### config.mk
export PLATFORM = ihp-sg13g2
export DESIGN_NAME = bus_hub_n
export DESIGN_NICKNAME = d
export VERILOG_FILES = /design/src/rtl/bus_hub_n.sv
export SDC_FILE = /design/constraint.sdc
export NUM_CORES = 1
export LEC_CHECK = 0
export BUFFER_PORTS_ARGS = -buffer_cell sg13g2_buf_2
export CAP_MARGIN = 20
export CORE_UTILIZATION = 39
export DETAILED_ROUTE_END_ITERATION = 6
export PLACE_DENSITY = 0.79
export SETUP_SLACK_MARGIN = 0.3
export SLEW_MARGIN = 40
export SYNTH_ARGS = -nofsm -noshare
export SYNTH_HDL_FRONTEND = slang
export SYNTH_SLANG_ARGS = --single-unit
### constraint.sdc
create_clock -name clk -period 0.9 [get_ports clk]
set_input_delay 0.045 -clock clk [delete_from_list [all_inputs] [get_ports clk]]
set_output_delay 0.045 -clock clk [all_outputs]
set_load 0.02 [all_outputs]
### src/rtl/bus_hub_n.sv
// bus_hub_n: single-host to N-device bus hub.
// One transaction at a time. The request and the selected device are latched at accept.
// The selected device sees a steady strobe until it answers. The host then gets a one-cycle
// host_ready pulse together with registered data and error.
// Optional feature macro: BUS_HUB_TIMEOUT_EN aborts an ACTIVE transaction after
// TIMEOUT_CYCLES cycles and reports it as an error.
module bus_hub_n #(
  parameter int N_DEVICES      = 4,
  parameter int ADDR_W         = 32,
  parameter int DATA_W         = 32,
  parameter int TIMEOUT_CYCLES = 255,
  localparam int MASK_W        = DATA_W / 8,
  localparam int SEL_W         = (N_DEVICES > 1) ? $clog2(N_DEVICES) : 1
) (
  input  logic                          clk,
  input  logic                          rst_n,
  input  logic [ADDR_W-1:0]             host_address,
  input  logic [DATA_W-1:0]             host_data_write,
  input  logic [MASK_W-1:0]             host_write_mask,
  input  logic                          host_ren,
  input  logic                          host_wen,
  output logic [DATA_W-1:0]             host_data_read,
  output logic                          host_ready,
  output logic                          host_error,
  output logic [N_DEVICES*ADDR_W-1:0]   device_address,
  output logic [N_DEVICES*DATA_W-1:0]   device_data_write,
  output logic [N_DEVICES*MASK_W-1:0]   device_write_mask,
  output logic [N_DEVICES-1:0]          device_ren,
  output logic [N_DEVICES-1:0]          device_wen,
  input  logic [N_DEVICES-1:0]          device_ready,
  input  logic [N_DEVICES*DATA_W-1:0]   device_data_read,
  input  logic [N_DEVICES-1:0]          device_active
);

  localparam logic [1:0] IDLE   = 2'd0;
  localparam logic [1:0] ACTIVE = 2'd1;
  localparam logic [1:0] RESP   = 2'd2;

  typedef struct packed {
    logic [ADDR_W-1:0] addr;
    logic [DATA_W-1:0] data;
    logic [MASK_W-1:0] mask;
    logic              wr;
  } req_t;

  logic [1:0]        state_q, state_d;
  req_t              req_q, req_d;
  logic [SEL_W-1:0]  sel_q, sel_d;
  logic [DATA_W-1:0] rdata_q, rdata_d;
  logic              err_q, err_d;

  logic [SEL_W-1:0]  sel_enc;
  logic [DATA_W-1:0] rd_sel;
  logic              rdy_sel;

`ifdef BUS_HUB_TIMEOUT_EN
  localparam int CNT_W = $clog2(TIMEOUT_CYCLES + 1);
  logic [CNT_W-1:0] cnt_q, cnt_d;
`else
  // Keeps the parameter referenced in builds without the timeout counter.
  logic unused_timeout;
  assign unused_timeout = (TIMEOUT_CYCLES >= 1);
`endif

  // Priority encoder: highest set device_active bit wins.
  always_comb begin
    sel_enc = '0;
    for (int i = 0; i < N_DEVICES; i++)
      if (device_active[i]) sel_enc = SEL_W'(i);
  end

  // Return-path mux for the latched device (loop form avoids out-of-range indexing).
  always_comb begin
    rd_sel  = '0;
    rdy_sel = 1'b0;
    for (int i = 0; i < N_DEVICES; i++)
      if (sel_q == SEL_W'(i)) begin
        rd_sel  = device_data_read[i*DATA_W +: DATA_W];
        rdy_sel = device_ready[i];
      end
  end

  // Next-state and latch updates for the transaction FSM.
  always_comb begin
    state_d = state_q;
    req_d   = req_q;
    sel_d   = sel_q;
    rdata_d = rdata_q;
    err_d   = err_q;
`ifdef BUS_HUB_TIMEOUT_EN
    cnt_d   = cnt_q;
`endif
    case (state_q)
      IDLE: begin
`ifdef BUS_HUB_TIMEOUT_EN
        cnt_d = '0;
`endif
        if (host_ren || host_wen) begin
          req_d.addr = host_address;
          req_d.data = host_data_write;
          req_d.mask = host_write_mask;
          req_d.wr   = host_wen;
          if (|device_active) begin
            sel_d   = sel_enc;
            state_d = ACTIVE;
          end else begin
            // Unmapped address: complete right away with an error.
            rdata_d = '0;
            err_d   = 1'b1;
            state_d = RESP;
          end
        end
      end
      ACTIVE: begin
        if (rdy_sel) begin
          rdata_d = req_q.wr ? '0 : rd_sel;
          err_d   = 1'b0;
          state_d = RESP;
        end
`ifdef BUS_HUB_TIMEOUT_EN
        // A ready on the final allowed cycle still counts as a normal completion.
        else if (cnt_q == CNT_W'(TIMEOUT_CYCLES - 1)) begin
          rdata_d = '0;
          err_d   = 1'b1;
          state_d = RESP;
        end else begin
          cnt_d = cnt_q + 1'b1;
        end
`endif
      end
      RESP:    state_d = IDLE;
      default: state_d = IDLE;
    endcase
  end

  // State and latch registers; reset discards any in-flight transaction.
  always_ff @(posedge clk or negedge rst_n) begin
    if (!rst_n) begin
      state_q <= IDLE;
      req_q   <= '0;
      sel_q   <= '0;
      rdata_q <= '0;
      err_q   <= 1'b0;
`ifdef BUS_HUB_TIMEOUT_EN
      cnt_q   <= '0;
`endif
    end else begin
      state_q <= state_d;
      req_q   <= req_d;
      sel_q   <= sel_d;
      rdata_q <= rdata_d;
      err_q   <= err_d;
`ifdef BUS_HUB_TIMEOUT_EN
      cnt_q   <= cnt_d;
`endif
    end
  end

  assign host_data_read    = rdata_q;
  assign host_error        = err_q;
  assign host_ready        = (state_q == RESP);
  assign device_address    = {N_DEVICES{req_q.addr}};
  assign device_data_write = {N_DEVICES{req_q.data}};
  assign device_write_mask = {N_DEVICES{req_q.mask}};

  // Per-device strobes: only the latched device, only while ACTIVE.
  for (genvar g = 0; g < N_DEVICES; g++) begin : g_strb
    assign device_ren[g] = (state_q == ACTIVE) && (sel_q == SEL_W'(g)) && !req_q.wr;
    assign device_wen[g] = (state_q == ACTIVE) && (sel_q == SEL_W'(g)) &&  req_q.wr;
  end

endmodule

### Word level (Yosys, flattened, before mapping)

Cells that the tools add are included.

| word-level totals | value |
|---|---|
| register bits | 106 |
| input bits | 208 |
| output and inout bits | 314 |

| cells by class | value |
|---|---|
| eq/ne operators | 8 |
| mux-type cells | 24 |
| reductions and logical operators | 22 |

Operator list:

| operator | count |
|---|---|
| two-way mux 32 bit | 8 |
| case mux 32 bit (2 select lines) | 1 |
| logical AND 1 bit | 12 |
| two-way mux 2 bit | 5 |
| two-way mux 1 bit | 8 |
| == test 2 bit (second input constant) | 3 |
| inequality test 2 bit (second input constant) | 3 |
| == test 2 x 1 -> 1 bit (second input constant) | 2 |
| logical NOT 2 bit | 2 |
| case mux 2 bit (2 select lines) | 1 |
| AND reduction 2 bit | 2 |
| AND reduction 4 bit | 1 |
| OR reduction 4 bit | 1 |
| AND reduction 3 bit | 1 |
| case mux 1 bit (2 select lines) | 1 |
| nonzero test 2 bit | 1 |
| logical NOT 1 bit | 1 |
| logical OR 1 bit | 1 |

### Longest topological paths before layout

Gate-level depths: netlist of run 1.

| logic depth | value |
|---|---|
| depth in word-level cells | 8 |
| gate-level depth with buffers | 7 |
| mapped depth without buffers | 4 |

### Least setup slack after synthesis of run 1

No wires, ideal clock.

| timing | value |
|---|---|
| kind | register to register |
| start | register sel_q[1] |
| end | register rdata_q[15], in the netlist host_data_read[15] |
| library setup time | 128 ps |
| arrival time | 832 ps |
| data required time | 772 ps |
| setup slack | -60 ps |
| cell stages (with the launch flop) | 8 |
| buffers on the path | 3 |
| cell sequence | dfrbpq_1 buf_8 mux4_1 nand2_2 buf_8 buf_4 nand3_1 o21ai_1 |

| between the ends | value |
|---|---|
| cells in the longest elaborated chain, start to end | 8 |
| elaborated cells on any way between the ends | 17 |

Ends and longest elaborated chain:

| what | line | text |
|---|---|---|
| start, declared | 48 | `logic [SEL_W-1:0] sel_q, sel_d;` |
| start signal, assigned | 150 | `sel_q <= sel_d;` |
| logical NOT 2 bit | 77 | `if (sel_q == SEL_W'(i)) begin` |
| two-way mux 32 bit (4 in a row) | 77 |  |
| two-way mux 32 bit | 116 | `rdata_d = req_q.wr ? '0 : rd_sel;` |
| two-way mux 32 bit | 115 | `if (rdy_sel) begin` |
| case mux 32 bit (2 select lines) | 93 | `case (state_q)` |
| end signal, assigned | 151 | `rdata_q <= rdata_d;` |
| end, declared | 49 | `logic [DATA_W-1:0] rdata_q, rdata_d;` |

Several ways; a longest one is shown, not always the timed one. The select of a mux whose other input is x is not followed.
A chain may end at the register's enable or synchronous reset.

### Worst setup path after layout of run 1

| timing | value |
|---|---|
| start | register state_q[0] |
| end | register rdata_q[18], in the netlist host_data_read[18] |

| between the ends | value |
|---|---|
| cells in the longest elaborated chain, start to end | 3 |
| elaborated cells on any way between the ends | 8 |

Ends and longest elaborated chain:

| what | line | text |
|---|---|---|
| start, declared | 46 | `logic [1:0] state_q, state_d;` |
| start signal, assigned | 148 | `state_q <= state_d;` |
| == test 2 x 1 -> 1 bit or logical NOT 2 bit (tied branches) | 93 |  |
| inequality test 2 bit (no source line) or nonzero test 2 bit (tied branches) | n/a |  |
| AND reduction 4 bit (no source line) | n/a |  |

Several ways; a longest one is shown, not always the timed one.

==> impl_summary.log, run 1 <==
INFO  metric run_status = finished with violations
INFO  metric failed_checks = fanout limit, setup timing
INFO  metric worst_slew_margin_rel = 0.890
INFO  metric yosysWarningCount = 1
INFO  metric cts-htree-levels = 4
INFO  metric placementRows = 44
INFO  metric postSynthNetCount = 888
INFO  metric synthDominantCellAreaShare = 0.457
INFO  metric place.port_buffers = 521
INFO  metric hold_slack = 0.0457 ns
INFO  metric fin_cells = 1196
INFO  metric drt_pre_antenna_iters = 5
INFO  metric drt_iter0_markers = 607
INFO  metric cts-root-to-sink-buffers = 2
INFO  metric number_of_cells_after_detailed_placement = 993
INFO  metric finalHoldViolations = 0
INFO  metric vdd_drop_max = 22.6 mV
INFO  metric num_antenna_cells = 0
INFO  metric setup.worst_path.start = state_q[0]
INFO  metric min_from = device_active[3]
INFO  metric setup_violations = 115
INFO  metric grt_use_total = 0.140
INFO  metric post-route-min-period = 1.19 ns
INFO  metric grt_setup_unrepaired = true
INFO  metric post_route_drc_violation_count = 0
INFO  metric place_ws = -0.320 ns
INFO  metric initial_utilization = 0.402
INFO  metric worst_setup_path_start_kind = flop
INFO  metric antenna_found_initial = 0
INFO  metric post_synth_instance_area = 11400 sq um
INFO  metric area.sequential = 5380 sq um
INFO  metric well_tap_count = 0
INFO  metric numCtsBuffers = 17
INFO  metric reg2reg_from = state_q[0]
INFO  metric vias = 6950
INFO  metric synth_area_per_cell = 16.7 sq um
INFO  metric yosys.area.top_type = dfrbpq_1
INFO  metric timing.critical_path.required = 1.05 ns
INFO  metric clock_sink_count = 106
INFO  metric first_pass_grt_wire_length = 63500 microns
INFO  metric clk-insertion-delay-late = 0.30 ns
INFO  metric timing.final.ws_setup = -0.287 ns
INFO  metric synthDistinctLibCells = 23
INFO  metric via_count_of_the_first_global_routing_pass = 6857
INFO  metric min_period_over_period = 1.32
INFO  metric timing.critical_path.buf_inv = 4
INFO  metric floorplan.die.width = 206 microns
INFO  metric ys_top_cells_by_area = dfrbpq_1, mux2_1, buf_1
INFO  metric power.density_cell_area = 2010 nW/um^2
INFO  metric root_buffer_master = buf_8
INFO  metric fp.dieH = 206 microns
INFO  metric fanout_violations = 1
INFO  metric timing.critical_path.max_delay_family = buffers and inverters
INFO  metric setup_total_negative_slack = -23.25 ns
INFO  metric cellLeakagePower = 734 nW
INFO  metric max_freq = 842 MHz
INFO  metric place_hpwl = 28900 microns
INFO  metric drive_gt1_frac = 0.620
INFO  metric nets = 1400
INFO  metric timing.clock.skew = 0.00371 ns
INFO  metric cp_slowest_stage_delay = 0.19 ns
INFO  metric routedWlPerCell = 42.0 microns
INFO  metric clock_tree_from_tritoncts = built
INFO  metric vias_per_cell = 5.81
INFO  metric pin_count = 522
INFO  metric remaining_global_route_overflow = 0
INFO  metric largest_net_degree_at_the_start_of_global_routing = 17
INFO  metric seq_area_frac_synth = 0.457
INFO  metric floorplan.die_area = 42300 sq um
INFO  metric postSynthRegisterBits = 106
INFO  metric detail-route-antenna-nets = 0
INFO  metric hp-class = input pin to flop
INFO  metric totalWireLength = 50300 microns
INFO  metric multi_input_comb_area = 3730 sq um
INFO  metric max_cap_violations = 0
INFO  metric critical-path-top-cell-by-count = buf_1
INFO  metric gp_routability_congestion = 0.645
INFO  metric slew_viol_final = 0
INFO  metric coreArea = 28300 sq um
INFO  metric area_overhead_of_the_layout_relative_to_synthesis = 103%
INFO  metric commonest_non_fill_non_tap_cells_in_the_layout = buf_8, buf_2, mux2_1
INFO  metric number_of_cells_produced_by_synthesis = 680
INFO  metric fillers = 804
INFO  metric worstSetupPathType = flop to flop
INFO  metric critPathCaptureType = flop
INFO  metric critical_path.cell_chain = nor2b_2 > buf_1 > and2_2 > buf_2 > buf_8 > buf_1 > a22oi_1 > o21ai_1
INFO  metric worst-slew-pin-transition = 0.277 ns
INFO  metric worst_path_max_delay_cell = dfrbpq_2
INFO  metric worstPathMaxFanout = 8
INFO  metric timing.critical_path.arrival = 1.34 ns
INFO  metric leading_cell_type_in_the_layout_fill_and_taps_excluded = buf_8
INFO  metric worst_setup_hold_path_clk_slew = 0.03 ns
## worst reg2reg max path: cells and delay by family (launching register included)
kind                   cells  stage delay (ns)
buffers and inverters      4             0.36
and+or+nand+nor            2             0.28
AOI/OAI and AO/OA          2             0.22
DFF                        1             0.19
## power breakdown
| group | switching, mW | internal (mW) | total [mW] |
|---|---|---|---|
| registers | 3.27 | 10.1 | 13.3 |
| clock network | 1.44 | 2.68 | 4.12 |
| logic | 10.6 | 18.3 | 28.9 |
## timing repair
| item | CTS | global route |
|---|---|---|
| endpoints found under the hold margin | 70 | 0 |
| pin swaps | 6 | 18 |
| setup endpoints to repair | 420 | 420 |
| hold buffers | 72 | 0 |
| setup buffers | 57 | 51 |
| resized for setup | 355 | 129 |
## final cells by class
| class | count | share of cell area |
|---|---|---|
| Multi-Input combinational cell | 263 | 0.162 |
| Timing Repair Buffer | 801 | 0.569 |
| Clock inverter | 6 | 0.00142 |
| Clock buffer | 17 | 0.0326 |
| Sequential cell | 106 | 0.234 |
| Inverter | 3 | 0.000789 |
## stage by stage
step           instance area (sq um)   util  power [mW]
3_3_place_gp                   15100  0.534        27.2
4_1_cts                        21600  0.763        41.8
5_1_grt                        23000  0.814        47.6
2_1_floorplan                  11500      -        21.9
6_report                       23000  0.814        46.3
3_5_place_dp                   15100  0.534        27.5
## registers in the layout, summed over array words and instances (netlist names)
name and flops:
device_address 32, device_data_write 32, state_q 2, device_write_mask 4, host_data_read 32, req_q 1, host_error 1, sel_q 2
## cell families (layout without fill, tap and decap cells)
kind of cell,after synthesis,count (layout),share of synthesized area
DFF,106,106,0.457
buffers and inverters,311,827,0.217
muxes,134,134,0.216
AOI/OAI and AO/OA,68,68,0.0598
and+or+nand+nor,61,61,0.0497
## synth_stat cells
cell        n
buf_1     276
mux2_1    133
dfrbpq_1  106
o21ai_1    34
a22oi_1    33
nand3_1    33
buf_4      16
buf_2      11
and2_1      6
buf_8       5
nand2_1     5
nor2_1      4
inv_1       3
nor2b_1     3
nand2b_1    2
nor2b_2     2
nor3_1      2
a21o_1      1
mux4_1      1
nand2_2     1
nand3b_1    1
nor2_2      1
nor4_2      1
## final timing paths
check / cells past startpoint / end / slack (ns)
max: 8 / host_data_read[18] / -0.29
min: 3 / sel_q[0] / 0.05
max reg2reg: 8 / host_data_read[18] / -0.29
min reg2reg: 2 / host_data_read[16] / 0.30
max in group asynchronous: 4 / device_data_write[1] / 0.37
min in group asynchronous: 2 / host_data_read[21] / 0.08
## metal layers
metal   share of wire  up-vias  routed length (microns)  GRT usage
Metal4          0.039       12                     1980    0.00484
Metal5         0.0013        -                       67          0
Metal1              -     3160                        -          -
Metal3           0.43      282                    21500      0.215
Metal2           0.53     3496                    26700      0.357
(Power assumes the default switching activity.)
==> run 2: changes to the inputs <==
--- a/config.mk
+++ b/config.mk
@@ -11,6 +11,7 @@
 export DETAILED_ROUTE_END_ITERATION = 6
 export PLACE_DENSITY = 0.79
 export SETUP_SLACK_MARGIN = 0.3
+export SKIP_LAST_GASP = 1
 export SLEW_MARGIN = 40
 export SYNTH_ARGS = -nofsm -noshare
 export SYNTH_HDL_FRONTEND = slang
==> run 2 against run 1 <==
  * The flow still finishes with violations (fanout limit, setup timing)
  * Clock skew fell by 0.00054 ns
  * Highest routed layer unchanged
  * Worst hold slack about the same
  * Setup slack got worse by 0.0078 ns
  * First-iteration DRC count shrank 7.1%
  * Critical path type is now flop to output port
  * Die area unchanged
  * Largest power group unchanged
  * Register-to-register slack hardly changed
  * Sequential power hardly changed
==> impl_summary.log, run 2 (synthesized netlist as in run 1, its figures left out) <==
INFO  metric run_status = finished with violations
INFO  metric failed_checks = fanout limit, setup timing
INFO  metric metal2_track_demand_over_resource = 0.356 (about the same)
INFO  metric leading_cell_type_in_the_layout_fill_and_taps_excluded = buf_8
INFO  metric drt_iter0_markers = 564 (-7.1%)
INFO  metric power.internal = 31.1 mW (about the same)
INFO  metric routedLengthmetal2 = 26600 microns (-0.29%)
INFO  metric largest_net_degree_at_the_start_of_global_routing = 17 (unchanged)
INFO  metric fp.dieH = 206 microns (unchanged)
INFO  metric grt_use_total = 0.140 (about the same)
INFO  metric grt_setup_unrepaired = true
INFO  metric coreArea = 28300 sq um (unchanged)
INFO  metric placementRows = 44 (unchanged)
INFO  metric place_hpwl = 28900 microns (unchanged)
INFO  metric detail-route-antenna-nets = 0 (unchanged)
INFO  metric timing.critical_path.required = 0.85 ns (-0.20 ns)
INFO  metric pin_count = 522 (unchanged)
INFO  metric gp_routability_congestion = 0.645 (unchanged)
INFO  metric worstPathMaxFanout = 4 (-4)
INFO  metric min_period_over_period = 1.33 (+0.00871)
INFO  metric cellLeakagePower = 733 nW (-0.14%)
INFO  metric cp_slowest_stage_delay = 0.19 ns (about the same)
INFO  metric slew_viol_final = 0 (unchanged)
INFO  metric routedWlPerCell = 42.1 microns (about the same)
INFO  metric antenna_found_initial = 0 (unchanged)
INFO  metric remaining_global_route_overflow = 0 (unchanged)
INFO  metric num_antenna_cells = 0 (unchanged)
INFO  metric clk-insertion-delay-late = 0.30 ns (about the same)
INFO  metric timing.critical_path.arrival = 1.15 ns (-0.19 ns)
INFO  metric initial_utilization = 0.402 (unchanged)
INFO  metric drt_pre_antenna_iters = 5 (unchanged)
INFO  metric pwr-share-seq = 0.287 (about the same)
INFO  metric via_count_of_the_first_global_routing_pass = 6865 (+0.12%)
INFO  metric post-route-min-period = 1.19 ns (+0.00784 ns)
INFO  metric hp-class = input pin to flop
INFO  metric clock_sink_count = 106 (unchanged)
INFO  metric finalHoldViolations = 0 (unchanged)
INFO  metric nets = 1401 (+0.071%)
INFO  metric grt.metal4_usage = 0.00484 (unchanged)
INFO  metric critPathCaptureType = output port
INFO  metric globalRoutemetal3Util = 0.215 (about the same)
INFO  metric worst_slew_margin_rel = 0.885 (-0.00451)
INFO  metric combinational_share_of_power = 0.623 (about the same)
INFO  metric number_of_cells_after_detailed_placement = 993 (unchanged)
INFO  metric area_overhead_of_the_layout_relative_to_synthesis = 102% (about the same)
INFO  metric final_core_util = 0.814 (about the same)
INFO  metric setup_violations = 115 (unchanged)
INFO  metric first_pass_grt_wire_length = 63500 microns (about the same)
INFO  metric commonest_non_fill_non_tap_cells_in_the_layout = buf_8, buf_2, mux2_1
INFO  metric fin_cells = 1197 (+0.084%)
INFO  metric netSwitchingFraction = 0.330 (about the same)
INFO  metric post_route_drc_violation_count = 0 (unchanged)
INFO  metric vias_per_cell = 5.81 (about the same)
INFO  metric drive_gt1_frac = 0.622 (+0.00199)
INFO  metric worst_path_max_delay_cell = dfrbpq_2
INFO  metric vdd_drop_max = 22.5 mV (-0.34%)
INFO  metric power.clock.fraction = 0.089 (about the same)
INFO  metric timing.critical_path.max_delay_family = simple AND/OR/NAND/NOR gates
INFO  metric fanout_violations = 1 (unchanged)
INFO  metric metal4WireLength = 2140 microns (+8.0%)
INFO  metric critical-path-top-cell-by-count = buf_8
INFO  metric timing.clock.skew = 0.00318 ns (-0.000536 ns)
INFO  metric worst_setup_hold_path_clk_slew = 0.03 ns (about the same)
INFO  metric timing.final.ws_setup = -0.295 ns (-0.00784 ns)
INFO  metric max_cap_violations = 0 (unchanged)
INFO  metric grt.busiest_layer = Metal2
INFO  metric numCtsBuffers = 17 (unchanged)
INFO  metric root_buffer_master = buf_8
INFO  metric worst-slew-pin-transition = 0.288 ns (+0.0113 ns)
INFO  metric power.density_cell_area = 2020 nW/um^2 (about the same)
INFO  metric clock_tree_from_tritoncts = built
INFO  metric well_tap_count = 0 (unchanged)
INFO  metric hold_slack = 0.0458 ns (+0.0000839 ns)
INFO  metric cts-root-to-sink-buffers = 2 (unchanged)
INFO  metric power.total = 46.3 mW (about the same)
INFO  metric worstSetupPathType = flop to output port
INFO  metric max_freq = 837 MHz (-0.66%)
INFO  metric cts-htree-levels = 4 (unchanged)
INFO  metric metal3_wl_post_dr = 21500 microns (about the same)
INFO  metric floorplan.die.width = 206 microns (unchanged)
INFO  metric switchingPower = 15.3 mW (about the same)
INFO  metric floorplan.die_area = 42300 sq um (unchanged)
INFO  metric totalWireLength = 50300 microns (+0.17%)
INFO  metric worst_setup_path_start_kind = flop
INFO  metric vias = 6960 (+0.14%)
INFO  metric place_ws = -0.320 ns (unchanged)
INFO  metric place.port_buffers = 521 (unchanged)
INFO  metric critical_path.cell_chain = nor2b_2 > buf_8 > and2_1 > buf_8 > buf_8 > and2_2 > buf_8
INFO  metric timing.critical_path.buf_inv = 4 (unchanged)
run 2: changes by cell type in the layout (fill, tap and decap cells not counted), sizes merged:
cell and delta:
buf +1
run 2: cell type report:
| cell class | count | area (sq um) |
|---|---|---|
| multi-input combinational | 263 | 3730 |
| clock buffer | 17 | 749 |
| timing repair buffer | 802 | 13100 |
| sequential | 106 | 5380 |
| fill | 808 | 5270 |
| inverter | 3 | 18.1 |
| clock inverter | 6 | 32.7 |
run 2: repair_timing:
item                                    CTS  global route
endpoints found under the setup margin  420           420
pin swaps                                 6            19
setup buffers                            57            52
endpoints found under the hold margin    70             0
gates resized for setup                 352           132
hold buffers                             72             0
run 2: metal layers:
| metal | part of all wire | vias up |
|---|---|---|
| Metal4 | 0.042 | 10 |
| Metal1 | - | 3165 |
| Metal3 | 0.43 | 285 |
| Metal5 | 0.0011 | - |
| Metal2 | 0.53 | 3500 |
run 2: final timing paths:
kind	from	slack, ns	depth (start not counted)	to
worst min register to register	host_data_read[16]	0.30	2	host_data_read[16]
max in group asynchronous	rst_n	0.37	4	device_data_write[1]
worst min-delay path	device_active[3]	0.05	3	sel_q[0]
min in group asynchronous	rst_n	0.08	2	host_data_read[24]
worst max-delay path	state_q[0]	-0.29	7	device_ren[1]
worst max register to register	state_q[0]	-0.29	10	host_data_read[22]
run 2: per-stage QoR:
stage                     area (sq um)  setup TNS, ns
after global routing             23000         -28.74
final                            23000         -23.21
after floorplan                  11500         -0.753
after global placement           15100          -5.59
after CTS                        21500         -13.18
after detailed placement         15100          -8.63
run 2: worst register-to-register path, delay by kind of cell, from the launching register on:
family / cells / stage delay [ns]
simple gates: 3 / 0.26
flops: 1 / 0.19
compound gates: 1 / 0.07
buf+inv: 6 / 0.55
run 2: power groups by stage:
stage	Combinational [mW]	Clock [mW]	Sequential [mW]
CTS	25.1	4.11	12.5
finish	28.9	4.13	13.3
global route	29.8	4.29	13.5
global placement	16.1	0	11.1
detailed placement	16.4	0	11.1
floorplan	10.9	0	10.9
